File: src/rtl/alu_exec_stage.sv
// Single-issue ALU execute stage: one-cycle ops, bit-serial shifts, registered result with valid/ready on both sides.
// Latency: 1 cycle for non-shift ops, 1+b[4:0] cycles for shifts; back-to-back issue when downstream is ready.
module alu_exec_stage #(
    parameter int DWIDTH = 32
) (
    input  logic              clk,
    input  logic              reset_n,
    input  logic              in_valid,
    output logic              in_ready,
    input  logic [3:0]        alu_op,
    input  logic [DWIDTH-1:0] a,
    input  logic [DWIDTH-1:0] b,
    output logic              out_valid,
    input  logic              out_ready,
    output logic [DWIDTH-1:0] result,
    output logic              illegal
);

    localparam int SHW = $clog2(DWIDTH);

    localparam logic [3:0] OP_ADD    = 4'd0;
    localparam logic [3:0] OP_SLL    = 4'd1;
    localparam logic [3:0] OP_SLT    = 4'd2;
    localparam logic [3:0] OP_SLTU   = 4'd3;
    localparam logic [3:0] OP_XOR    = 4'd4;
    localparam logic [3:0] OP_SRL    = 4'd5;
    localparam logic [3:0] OP_OR     = 4'd6;
    localparam logic [3:0] OP_AND    = 4'd7;
    localparam logic [3:0] OP_COPY_A = 4'd10;
    localparam logic [3:0] OP_COPY_B = 4'd11;
    localparam logic [3:0] OP_SUB    = 4'd12;
    localparam logic [3:0] OP_SRA    = 4'd13;

    typedef enum logic [1:0] {
        ST_IDLE  = 2'd0,
        ST_SHIFT = 2'd1,
        ST_DONE  = 2'd2
    } state_e;

    typedef enum logic [1:0] {
        SH_LL = 2'd0,
        SH_RL = 2'd1,
        SH_RA = 2'd2
    } shdir_e;

    state_e            state_q;
    shdir_e            dir_q;
    logic [SHW-1:0]    cnt_q;
    logic [DWIDTH-1:0] shreg_q;
    logic [DWIDTH-1:0] result_q;
    logic              illegal_q;
    logic              out_valid_q;

    logic              accept;
    logic              retire;
    logic [SHW-1:0]    shamt;
    logic [SHW-1:0]    cnt_d;
    logic [DWIDTH-1:0] shreg_d;
    logic [DWIDTH-1:0] alu_res;
    logic              alu_ill;
    logic              is_shift;
    shdir_e            op_dir;

    // in_ready is the only output with a combinational input (out_ready).
    assign in_ready  = (state_q == ST_IDLE) || ((state_q == ST_DONE) && out_ready);
    assign accept    = in_valid && in_ready;
    assign retire    = out_valid_q && out_ready;
    assign out_valid = out_valid_q;
    assign result    = result_q;
    assign illegal   = illegal_q;
    assign shamt     = b[SHW-1:0];

    always_comb begin
        alu_res  = '0;
        alu_ill  = 1'b0;
        is_shift = 1'b0;
        op_dir   = SH_LL;
        case (alu_op)
            OP_ADD:    alu_res = a + b;
            OP_SUB:    alu_res = a - b;
            OP_SLT:    alu_res = {{(DWIDTH-1){1'b0}}, ($signed(a) < $signed(b))};
            OP_SLTU:   alu_res = {{(DWIDTH-1){1'b0}}, (a < b)};
            OP_XOR:    alu_res = a ^ b;
            OP_OR:     alu_res = a | b;
            OP_AND:    alu_res = a & b;
            OP_COPY_A: alu_res = a;
            OP_COPY_B: alu_res = b;
            // A zero shift amount completes immediately with a unchanged.
            OP_SLL: begin
                is_shift = 1'b1;
                op_dir   = SH_LL;
                alu_res  = a;
            end
            OP_SRL: begin
                is_shift = 1'b1;
                op_dir   = SH_RL;
                alu_res  = a;
            end
            OP_SRA: begin
                is_shift = 1'b1;
                op_dir   = SH_RA;
                alu_res  = a;
            end
            default:   alu_ill = 1'b1;
        endcase
    end

    always_comb begin
        cnt_d = cnt_q - {{(SHW-1){1'b0}}, 1'b1};
        case (dir_q)
            SH_LL:   shreg_d = {shreg_q[DWIDTH-2:0], 1'b0};
            SH_RL:   shreg_d = {1'b0, shreg_q[DWIDTH-1:1]};
            default: shreg_d = {shreg_q[DWIDTH-1], shreg_q[DWIDTH-1:1]};
        endcase
    end

    always_ff @(posedge clk or negedge reset_n) begin
        if (!reset_n) begin
            state_q     <= ST_IDLE;
            dir_q       <= SH_LL;
            cnt_q       <= '0;
            shreg_q     <= '0;
            result_q    <= '0;
            illegal_q   <= 1'b0;
            out_valid_q <= 1'b0;
        end else if (state_q == ST_SHIFT) begin
            shreg_q <= shreg_d;
            cnt_q   <= cnt_d;
            if (cnt_d == '0) begin
                result_q    <= shreg_d;
                out_valid_q <= 1'b1;
                state_q     <= ST_DONE;
            end
        end else if (accept) begin
            // Covers both a fresh issue from IDLE and retire-plus-issue from DONE.
            illegal_q <= alu_ill;
            dir_q     <= op_dir;
            if (is_shift && (shamt != '0)) begin
                shreg_q     <= a;
                cnt_q       <= shamt;
                out_valid_q <= 1'b0;
                state_q     <= ST_SHIFT;
            end else begin
                result_q    <= alu_res;
                out_valid_q <= 1'b1;
                state_q     <= ST_DONE;
            end
        end else if (retire) begin
            out_valid_q <= 1'b0;
            state_q     <= ST_IDLE;
        end
    end

endmodule
File: config.mk
export PLATFORM = ihp-sg13g2
export DESIGN_NAME = alu_exec_stage
export DESIGN_NICKNAME = d
export VERILOG_FILES = /design/src/rtl/alu_exec_stage.sv
export SDC_FILE = /design/constraint.sdc
export NUM_CORES = 1
export LEC_CHECK = 0
export BUFFER_PORTS_ARGS = -buffer_cell sg13g2_buf_2
export CORE_AREA = 18 18 192 195
export DETAILED_ROUTE_END_ITERATION = 12
export DIE_AREA = 0 0 210 213
export GPL_TIMING_DRIVEN = 0
export PLACE_DENSITY = 0.93
export SYNTH_ARGS = -nofsm -noshare
export SYNTH_HDL_FRONTEND = slang
export SYNTH_SLANG_ARGS = --single-unit
File: constraint.sdc
create_clock -name clk -period 2.8 [get_ports clk]
set_clock_uncertainty 0.1 [all_clocks]
set_input_delay 0.42 -clock clk [delete_from_list [all_inputs] [get_ports clk]]
set_output_delay 0.42 -clock clk [all_outputs]
set_load 0.01 [all_outputs]
==> results of run 1 <==
## routing by layer
layer	share of wire [%]	vias up
Metal1	-	6291
Metal2	38	6139
Metal3	43	1464
Metal4	17	127
Metal5	1.8	-
## metrics by stage
step	utilization [%]	setup slack [ns]	std cells	cell area, um2
after floorplan	-	0.361	1664	18700
after global placement	63.2	-0.122	1711	19100
after detailed placement	66.5	-0.351	1849	20100
after CTS	69.1	0.0319	1874	20900
after global routing	69.4	0.00220	1879	21000
final	69.4	0.0384	1879	21000
## worst max-delay path by stage
stage	startpoint	cells past startpoint	to	slack, ns
4_1_cts	alu_op[2]	14	result[23]	0.03
3_3_place_gp	b[5]	14	result[26]	-0.12
3_5_place_dp	alu_op[3]	15	result[12]	-0.35
2_1_floorplan	a[12]	16	result[30]	0.36
6_report	b[3]	16	result[24]	0.04
5_1_grt	b[3]	16	result[24]	0.002
## sequential cells by signal (all words and copies together), names as in the netlist
register and flops:
illegal 1, state_q 2, shreg_q 32, dir_q 2, result 32, cnt_q 5
## worst reg2reg max path, stage by stage, from the launching register on
cell and delay, ns:
dfrbpq_1 0.22, nor2b_1 0.17, nor2_1 0.07, nand2_1 0.05, buf_1 0.11, buf_1 0.17, nand2b_1 0.11, buf_1 0.11
buf_2 0.17, and2_1 0.11, buf_1 0.19, buf_1 0.16, buf_1 0.22, o21ai_1 0.21, a221oi_1 0.14, nand2_1 0.16
## cells by family after synthesis
logic type,count (synthesis),synth area share (%)
and+or+nand+nor,649,29.5
AOI/OAI and AO/OA,567,31.3
buffers and inverters,279,11.6
DFF,74,19.4
xor gates and xnor gates,58,4.51
muxes,37,3.60
## power by group through the flow
| stage | Clock [mW] | Sequential (mW) | Combinational (mW) |
|---|---|---|---|
| floorplan | 0 | 2.24 | 1.35 |
| global placement | 0 | 2.24 | 1.97 |
| detailed placement | 0 | 2.25 | 2.15 |
| CTS | 1.23 | 2.26 | 2.18 |
| global route | 1.27 | 2.29 | 2.41 |
| finish | 1.22 | 2.26 | 2.26 |
## cell type report
cell class | instances | share of cell area [%]
multi-input combinational | 1311 | 61.4
sequential | 74 | 17.3
buffer | 211 | 8.61
timing repair buffer | 192 | 7.16
clock buffer | 17 | 3.58
inverter | 68 | 1.77
clock inverter | 6 | 0.156
## what timing repair did
action,CTS,global route
setup buffers,2,5
pin swaps,1,7
endpoints found under the hold margin,0,0
endpoints found under the setup margin,5,16
resized for setup,1,13
## cells in the final DEF (no fill, tap or decap), types with 28 or more instances in the layout
| master | netlist | routed |
|---|---|---|
| a221oi_1 | 77 | 77 |
| mux2_1 | 37 | 37 |
| dfrbpq_1 | 74 | 74 |
| a21o_1 | 48 | 48 |
| a22oi_1 | 46 | 46 |
| a21oi_1 | 165 | 165 |
| nor3_1 | 57 | 57 |
| nor2b_1 | 28 | 28 |
| nand2_1 | 148 | 148 |
| inv_1 | 67 | 73 |
| nand2b_1 | 48 | 48 |
| buf_2 | 26 | 85 |
| xnor2_1 | 33 | 33 |
| nand3_1 | 43 | 43 |
| buf_1 | 169 | 301 |
| nor2_1 | 204 | 204 |
| o21ai_1 | 227 | 227 |
==> run summary, run 1 <==
Hold depth - 2
Root Buffer - buf_8
Metal4 wire length - 10.5 mm
H-tree level count - 4
Slew headroom - 84.5%
Post-synth top flop - dfrbpq_1
Pleak - 698 nW
DP Wirelength - 49.7 mm
Hold buffers post-CTS - 0
Worst skew pair latency - 0.30 ns
Hold Slack - 0.204 ns
Worst hold path class - reg -> reg
Metal2 Usage GRT - 42.0%
Final worst path period share - 98.6%
Status - finished, violations left
GPL Wtd Cong - 0.599
Vias per cell - 7.46
PortBufs - 47
Internal power - 3.81 mW
Metal4 Resource Use GR - 4.21%
Inserted Clock Buffers - 17
Die width - 210 um
First-pass GRT wire length - 91.2 mm
Metal2 WL - 23.5 mm
1st-pass router iterations - 5
Layout area overhead - 12.3%
Crit-path leading delay family - simple AND/OR/NAND/NOR gates
Diode count - 0
Cell with the most instances after synthesis - o21ai_1
GRT Overall Usage - 17.8%
Worst reg2reg path depth - 15
Clock sink total - 74
Fill count - 1545
Clock power share - 21.3%
Total wire length - 61.1 mm
CP peak stage delay - 0.35 ns
Routed vias - 14000
Setup tns final - 0 ns
Initial Utilization - 61.8%
Vias in the first global route - 12800
Worst reg2reg endpoint - result[17]
Synth cell count leaders - o21ai_1 (227), nor2_1 (204), buf_1 (169)
Failing checks - max-fanout violations
Seq/Total Area, Yosys - 19.4%
Fin. max-slew vios - 0
Yosys reg bits - 74
Max-fanout violation count - 1
CTS tree - done
Layout cell share with drive strength beyond 1 - 7.03%
Fmax - 0.362 GHz
Switching power - 1.93 mW
Global route total overflow - 0
Reg area - 3630 um2
Final hold violations - 0
Metal3 GRT Util - 27.0%
Die ar. - 44700 um2
Synth top area cells - dfrbpq_1 (19%), o21ai_1 (11%), a21oi_1 (8.0%)
Die height - 213 um
Global route hottest layer - Metal2
Synthesis Warnings - 1
Crit path required time - 2.86 ns
Pwr dens - 274 nW/um2
Synth top area share - 19.4%
Worst-margin pin slew - 0.390 ns
Crit path top cell by count - buf_2
Synth Net Count - 1736
Critical-path cell list - buf_2 > buf_2 > buf_1 > nand2_1 > nand3_1 > nor4_2 > nand3_1 > buf_1 > a22oi_1 > o21ai_1 > buf_2 > nand4_1 > nand4_1 > xnor2_1 > a221oi_1 > nor2_1
N_taps - 0
Synth Instances - 1664
Setup CP Type - in -> reg
Antenna-violating nets left - 0
Metal3 Wirelength - 26.0 mm
Combinational share of power - 39.3%
Final #Nets - 1947
Crit path time final - 2.76 ns
Pwr Total - 5.74 mW
Hold Path Sink - result[14]
Placeable Area - 30200 um2
RSZ-0062 raised after global routing - false
Critical Path Source Type - input port
FP Rows - 46
Initial drt markers - 2054
Maximum VDD drop - 3250 uV
Residual DRC - 0
Min-delay src - result[14]
Worst path slowest cell - a221oi_1
DR WL/cell - 32.5 um
Largest net degree at the start of global routing - 17
Reg2Reg Setup Slack - 0.16 ns
Switching Fraction - 33.6%
Mapped Area - 18700 um2
Avg Cell Area, Syn - 11.2 um2
Cell variety after synth - 36
Seq pwr share - 39.4%
Bufs and invs on worst path - 5
CP max FO - 8
Crit. End Element - flip-flop
Leading area contributor after synthesis - dfrbpq_1
Footprint of the multi-input gates - 12900 um2
Initial antenna violation count - 0
Final setup violation count - 0
Maxcap violations - 0
I/O pins - 107
Clock buffer depth - 2
WP data arrival - 2.82 ns
Worst-path clk slew - 0.03 ns
Critical R2R Launch - state_q[1]
No activity file was read; power rests on OpenSTA's default activity.
==> inputs of run 2 (changes only) <==
--- a/config.mk
+++ b/config.mk
@@ -6,11 +6,13 @@
 export NUM_CORES = 1
 export LEC_CHECK = 0
 export BUFFER_PORTS_ARGS = -buffer_cell sg13g2_buf_2
-export CORE_AREA = 18 18 192 195
+export CELL_PAD_IN_SITES_DETAIL_PLACEMENT = 0
+export CELL_PAD_IN_SITES_GLOBAL_PLACEMENT = 1
+export CORE_AREA = 18 18 287 290
 export DETAILED_ROUTE_END_ITERATION = 12
-export DIE_AREA = 0 0 210 213
+export DIE_AREA = 0 0 305 308
 export GPL_TIMING_DRIVEN = 0
-export PLACE_DENSITY = 0.93
+export PLACE_DENSITY = 0.62
 export SYNTH_ARGS = -nofsm -noshare
 export SYNTH_HDL_FRONTEND = slang
 export SYNTH_SLANG_ARGS = --single-unit
==> run 2 against run 1 <==
The flow still finishes with violations (max-fanout violations). Critical path depth is 2 higher. Routed wire length is 22% higher. First-iteration DRC count is 47% lower. Flip-flop and latch count stayed put. Core utilization is 40 points lower.
==> run summary, run 2 (synthesized netlist as in run 1, its figures left out) <==
Status - finished, violations left
Failing checks - max-fanout violations
Initial Utilization - 25.9%
Clock sink total - 74
Critical path startpoint - b[2]
DR WL/cell - 39.3 um
Min-delay src - result[14]
Finished Layout Cells - 1904
Fin. max-slew vios - 0
Maxcap violations - 0
Worst-path clk slew - 0.03 ns
First-pass GRT wire length - 105 mm
Seq pwr share - 38.7%
Metal4 wire length - 6.14 mm
Layout cell share with drive strength beyond 1 - 8.67%
Vias in the first global route - 13000
Highest routed layer - Metal5
Total wire length - 74.8 mm
PortBufs - 47
Die ar. - 93900 um2
CP max FO - 8
Placeable Area - 72000 um2
Final worst path period share - 98.7%
Metal3 Wirelength - 35.6 mm
1st-pass router iterations - 5
Pleak - 3230 nW
CTS tree - done
Fmax - 0.362 GHz
Clock power share - 21.2%
GPL Wtd Cong - 0.502
Global route total overflow - 0
Antenna-violating nets left - 0
Vias per cell - 7.12
Clock buffer depth - 2
H-tree level count - 4
Switching Fraction - 34.0%
Crit path top cell by count - buf_2
Max-fanout violation count - 1
Metal2 WL - 32.9 mm
Layout area overhead - 14.2%
Crit path required time - 2.88 ns
Pwr dens - 273 nW/um2
Most frequent cells in the layout - buf_1 (299), o21ai_1 (227), nor2_1 (204)
Pwr Total - 5.81 mW
Largest net degree at the start of global routing - 17
Dpl cells - 1849
Final hold violations - 0
Initial drt markers - 1081
Hold buffers post-CTS - 0
Root Buffer - buf_8
Initial antenna violation count - 0
Crit. End Element - flip-flop
Worst skew pair latency - 0.29 ns
Setup CP Type - in -> reg
Final #Nets - 1971
Critical-path cell list - buf_1 > buf_8 > buf_2 > nand3_1 > nand3_1 > nor4_2 > buf_2 > nor4_2 > buf_2 > o21ai_1 > buf_4 > a221oi_1 > buf_2 > o21ai_1 > xnor2_1 > a221oi_1 > nor3_2 > a21o_1
Critical R2R Launch - state_q[1]
CP peak stage delay - 0.42 ns
Internal power - 3.83 mW
Worst-margin pin slew - 0.459 ns
Final setup violation count - 0
Inserted Clock Buffers - 17
Critical Path Source Type - input port
Worst path slowest cell - a221oi_1
I/O pins - 107
Crit path time final - 2.76 ns
Routed vias - 13600
Die width - 305 um
Residual DRC - 0
Most common cell after layout, fill and taps aside - buf_1
DP Wirelength - 62.6 mm
WP data arrival - 2.84 ns
Slew headroom - 81.7%
FP Rows - 71
Maximum VDD drop - 5660 uV
Combinational share of power - 40.0%
Die height - 308 um
N_taps - 0
Worst hold path class - reg -> reg
Switching power - 1.97 mW
GRT Overall Usage - 10.1%
[run 2: timing repair]
| action | 4_1_cts | 5_1_grt |
|---|---|---|
| pin swaps | 7 | 25 |
| resized for setup | 11 | 41 |
| setup buffers | 5 | 26 |
| setup endpoints to repair | 24 | 29 |
[run 2: power groups by stage]
stage                     combinational [mW]  clock [mW]  sequential, mW
final                                   2.33        1.23            2.25
after global routing                    2.54        1.27            2.29
after CTS                               2.28        1.24            2.25
after detailed placement                2.27           0            2.26
after global placement                  2.13           0            2.26
after floorplan                         1.35           0            2.24
[run 2: stage by stage]
step           worst slack [ns]  utilization, %  TNS [ns]  hold slack, ns  area (um2)
2_1_floorplan             0.361               -         0           0.172       18700
4_1_cts                 0.00364            29.1         0           0.187       20900
6_report                 0.0372            29.6         0           0.185       21300
5_1_grt                 -0.0211            29.6   -0.0333           0.200       21300
3_5_place_dp             -0.659            27.9    -13.68           0.179       20100
3_3_place_gp             -0.398            26.5     -4.19           0.174       19100
[run 2: area by class of cell]
| type | instances | area (um2) |
|---|---|---|
| Clock inverter | 6 | 32.7 |
| Multi-Input combinational cell | 1311 | 12900 |
| Clock buffer | 17 | 749 |
| Antenna cell | 1 | 5.44 |
| Sequential cell | 74 | 3630 |
| Fill cell | 5115 | 50700 |
| Timing Repair Buffer | 216 | 1770 |
| Buffer | 211 | 1830 |
| Inverter | 68 | 372 |
[run 2: worst paths after layout]
kind | depth (start not counted) | end | slack, ns
min in group asynchronous | 3 | result[9] | 0.52
worst max-delay path | 18 | result[26] | 0.04
worst max register to register | 15 | result[17] | 0.26
max in group asynchronous | 6 | result[2] | 1.23
worst min register to register | 2 | result[14] | 0.19
worst min-delay path | 2 | result[14] | 0.19
[run 2: worst max-delay path: cells and delay by family]
| kind | cells | cell delay [ns] |
|---|---|---|
| buffers and inverters | 7 | 0.90 |
| xor gates and xnor gates | 1 | 0.11 |
| AOI/OAI and AO/OA | 5 | 0.87 |
| and+or+nand+nor | 5 | 0.54 |
[run 2: per-layer routing]
layer / vias to the layer above / GRT usage [%]
Metal3: 764 / 17.3
Metal2: 6440 / 23.4
Metal4: 20 / 0.486
Metal5: - / 0.00363
Metal1: 6340 / -
==> inputs of run 3 (changes only) <==
--- a/config.mk
+++ b/config.mk
@@ -13,6 +13,8 @@
 export DIE_AREA = 0 0 305 308
 export GPL_TIMING_DRIVEN = 0
 export PLACE_DENSITY = 0.62
+export SETUP_SLACK_MARGIN = 0.05
+export SLEW_MARGIN = 20
 export SYNTH_ARGS = -nofsm -noshare
 export SYNTH_HDL_FRONTEND = slang
 export SYNTH_SLANG_ARGS = --single-unit
==> run 3 against run 2 <==
The flow still finishes with violations (max-fanout violations). Via count is 1.0% higher. Critical path type unchanged. Highest routed layer unchanged. Critical path depth down 5. Core utilization grew 0.29 points. Fmax rose by 3.4%. Worst hold slack about the same. First-iteration DRC count increased by 8.0%.
==> run summary, run 3 (synthesized netlist as in run 1, its figures left out) <==
Maximum VDD drop - 5700 uV
Largest net degree at the start of global routing - 17
Switching power - 1.98 mW
RSZ-0062 raised after global routing - false
Final hold violations - 0
Slew headroom - 81.5%
Setup CP Type - in -> reg
Seq pwr share - 38.6%
Util after Layout - 29.9%
Crit-path leading delay family - simple AND/OR/NAND/NOR gates
Routed vias - 13700
WP data arrival - 2.75 ns
Inserted Clock Buffers - 17
Worst skew pair latency - 0.29 ns
Most frequent cells in the layout - buf_1 (313), o21ai_1 (227), nor2_1 (203)
Layout area overhead - 15.3%
I/O pins - 107
Reg area - 3630 um2
Switching Fraction - 34.0%
Most common cell after layout, fill and taps aside - buf_1
Failing checks - max-fanout violations
DR WL/cell - 39.2 um
Reg2Reg Setup Slack - 0.31 ns
Die width - 305 um
Worst-path clk slew - 0.03 ns
Clock sink total - 74
CTS tree - done
Fin. max-slew vios - 0
Crit path required time - 2.87 ns
H-tree level count - 4
Internal power - 3.84 mW
Diode count - 0
Bufs and invs on worst path - 2
Max-fanout violation count - 1
PortBufs - 47
Status - finished, violations left
Residual DRC - 0
Fill count - 5114
Pleak - 3210 nW
Hold depth - 2
CP max FO - 6
Final setup violation count - 0
1st-pass router iterations - 5
Critical Path Source Type - input port
Pwr dens - 271 nW/um2
Initial antenna violation count - 0
Min-delay src - result[14]
Worst hold path class - reg -> reg
Initial Utilization - 25.9%
Setup tns final - 0 ns
Initial drt markers - 1167
GPL Wtd Cong - 0.502
N_taps - 0
First-pass GRT wire length - 105 mm
Final #Nets - 1991
Crit. End Element - flip-flop
Placeable Area - 72000 um2
CP peak stage delay - 0.42 ns
Total wire length - 75.3 mm
Crit path top cell by count - nand3_1
Worst path slowest cell - a221oi_1
Footprint of the multi-input gates - 12900 um2
Worst reg2reg endpoint - shreg_q[21]
Hold Path Sink - result[14]
Design area - 21500 um2
Hold Slack - 0.185 ns
Vias per cell - 7.13
DP Wirelength - 62.6 mm
Critical-path cell list - buf_1 > xor2_1 > nand3_1 > or4_1 > nor4_2 > a22oi_1 > o21ai_1 > buf_2 > nand4_1 > nand3_1 > nand2_1 > a221oi_1 > nand2b_1
Worst reg2reg path depth - 12
Hold buffers post-CTS - 0
Die height - 308 um
Layout cell share with drive strength beyond 1 - 9.05%
Fmax - 0.374 GHz
Worst-margin pin slew - 0.464 ns
Crit path time final - 2.67 ns
Area after DPL - 20100 um2
Clock power share - 21.2%
FP Rows - 71
Root Buffer - buf_8
GRT Overall Usage - 10.1%
Vias in the first global route - 13100
Die ar. - 93900 um2
Final worst path period share - 95.4%
Global route total overflow - 0
Antenna-violating nets left - 0
Combinational share of power - 40.2%
Clock buffer depth - 2
Maxcap violations - 0
Critical R2R Launch - state_q[0]
## run 3: power by group through the flow
stage	Combinational (mW)	Clock, mW	Sequential, mW
5_1_grt	2.56	1.27	2.29
3_3_place_gp	2.13	0	2.26
4_1_cts	2.29	1.24	2.25
6_report	2.34	1.23	2.25
2_1_floorplan	1.35	0	2.24
3_5_place_dp	2.27	0	2.26
## run 3: repair_timing
action / in CTS / in global routing
endpoints found under the hold margin: 0 / 0
resized for setup: 18 / 54
setup endpoints to repair: 27 / 28
pin swaps: 12 / 33
setup buffers: 9 / 43
## run 3: worst min-delay path, stage by stage (launching register included)
cell and delay (ns):
dfrbpq_1 0.17, nand2_1 0.04, o21ai_1 0.04
## run 3: worst max path at each step
| stage | start | to | slack [ns] | cells after the start |
|---|---|---|---|---|
| final | b[14] | result[23] | 0.13 | 13 |
| after global routing | a[21] | result[29] | 0.01 | 15 |
| after CTS | a[10] | result[22] | 0.05 | 15 |
| after detailed placement | alu_op[3] | result[18] | -0.66 | 15 |
| after global placement | b[3] | result[26] | -0.40 | 14 |
| after floorplan | a[12] | result[30] | 0.36 | 16 |
## run 3: cell type report
class                      count  area share (%)
multi-input combinational   1311            60.1
sequential                    74            16.8
timing repair buffer         237            9.12
buffer                       210            8.59
clock buffer                  17            3.48
inverter                      68            1.74
clock inverter                 6           0.152
## run 3: metrics by stage
step                      total power, mW  std cells  worst slack, ns
after floorplan                      3.59       1664            0.361
after global placement               4.39       1711           -0.398
after detailed placement             4.52       1849           -0.659
after CTS                            5.77       1881           0.0523
after global routing                 6.12       1923           0.0140
final                                5.83       1923            0.129
## run 3: metal layers
| metal | GRT usage [%] | wire length (um) | up-vias |
|---|---|---|---|
| Metal1 | - | - | 6376 |
| Metal2 | 23.3 | 33800 | 6584 |
| Metal3 | 17.3 | 35700 | 713 |
| Metal4 | 0.569 | 5580 | 29 |
| Metal5 | 0.00363 | 213 | - |
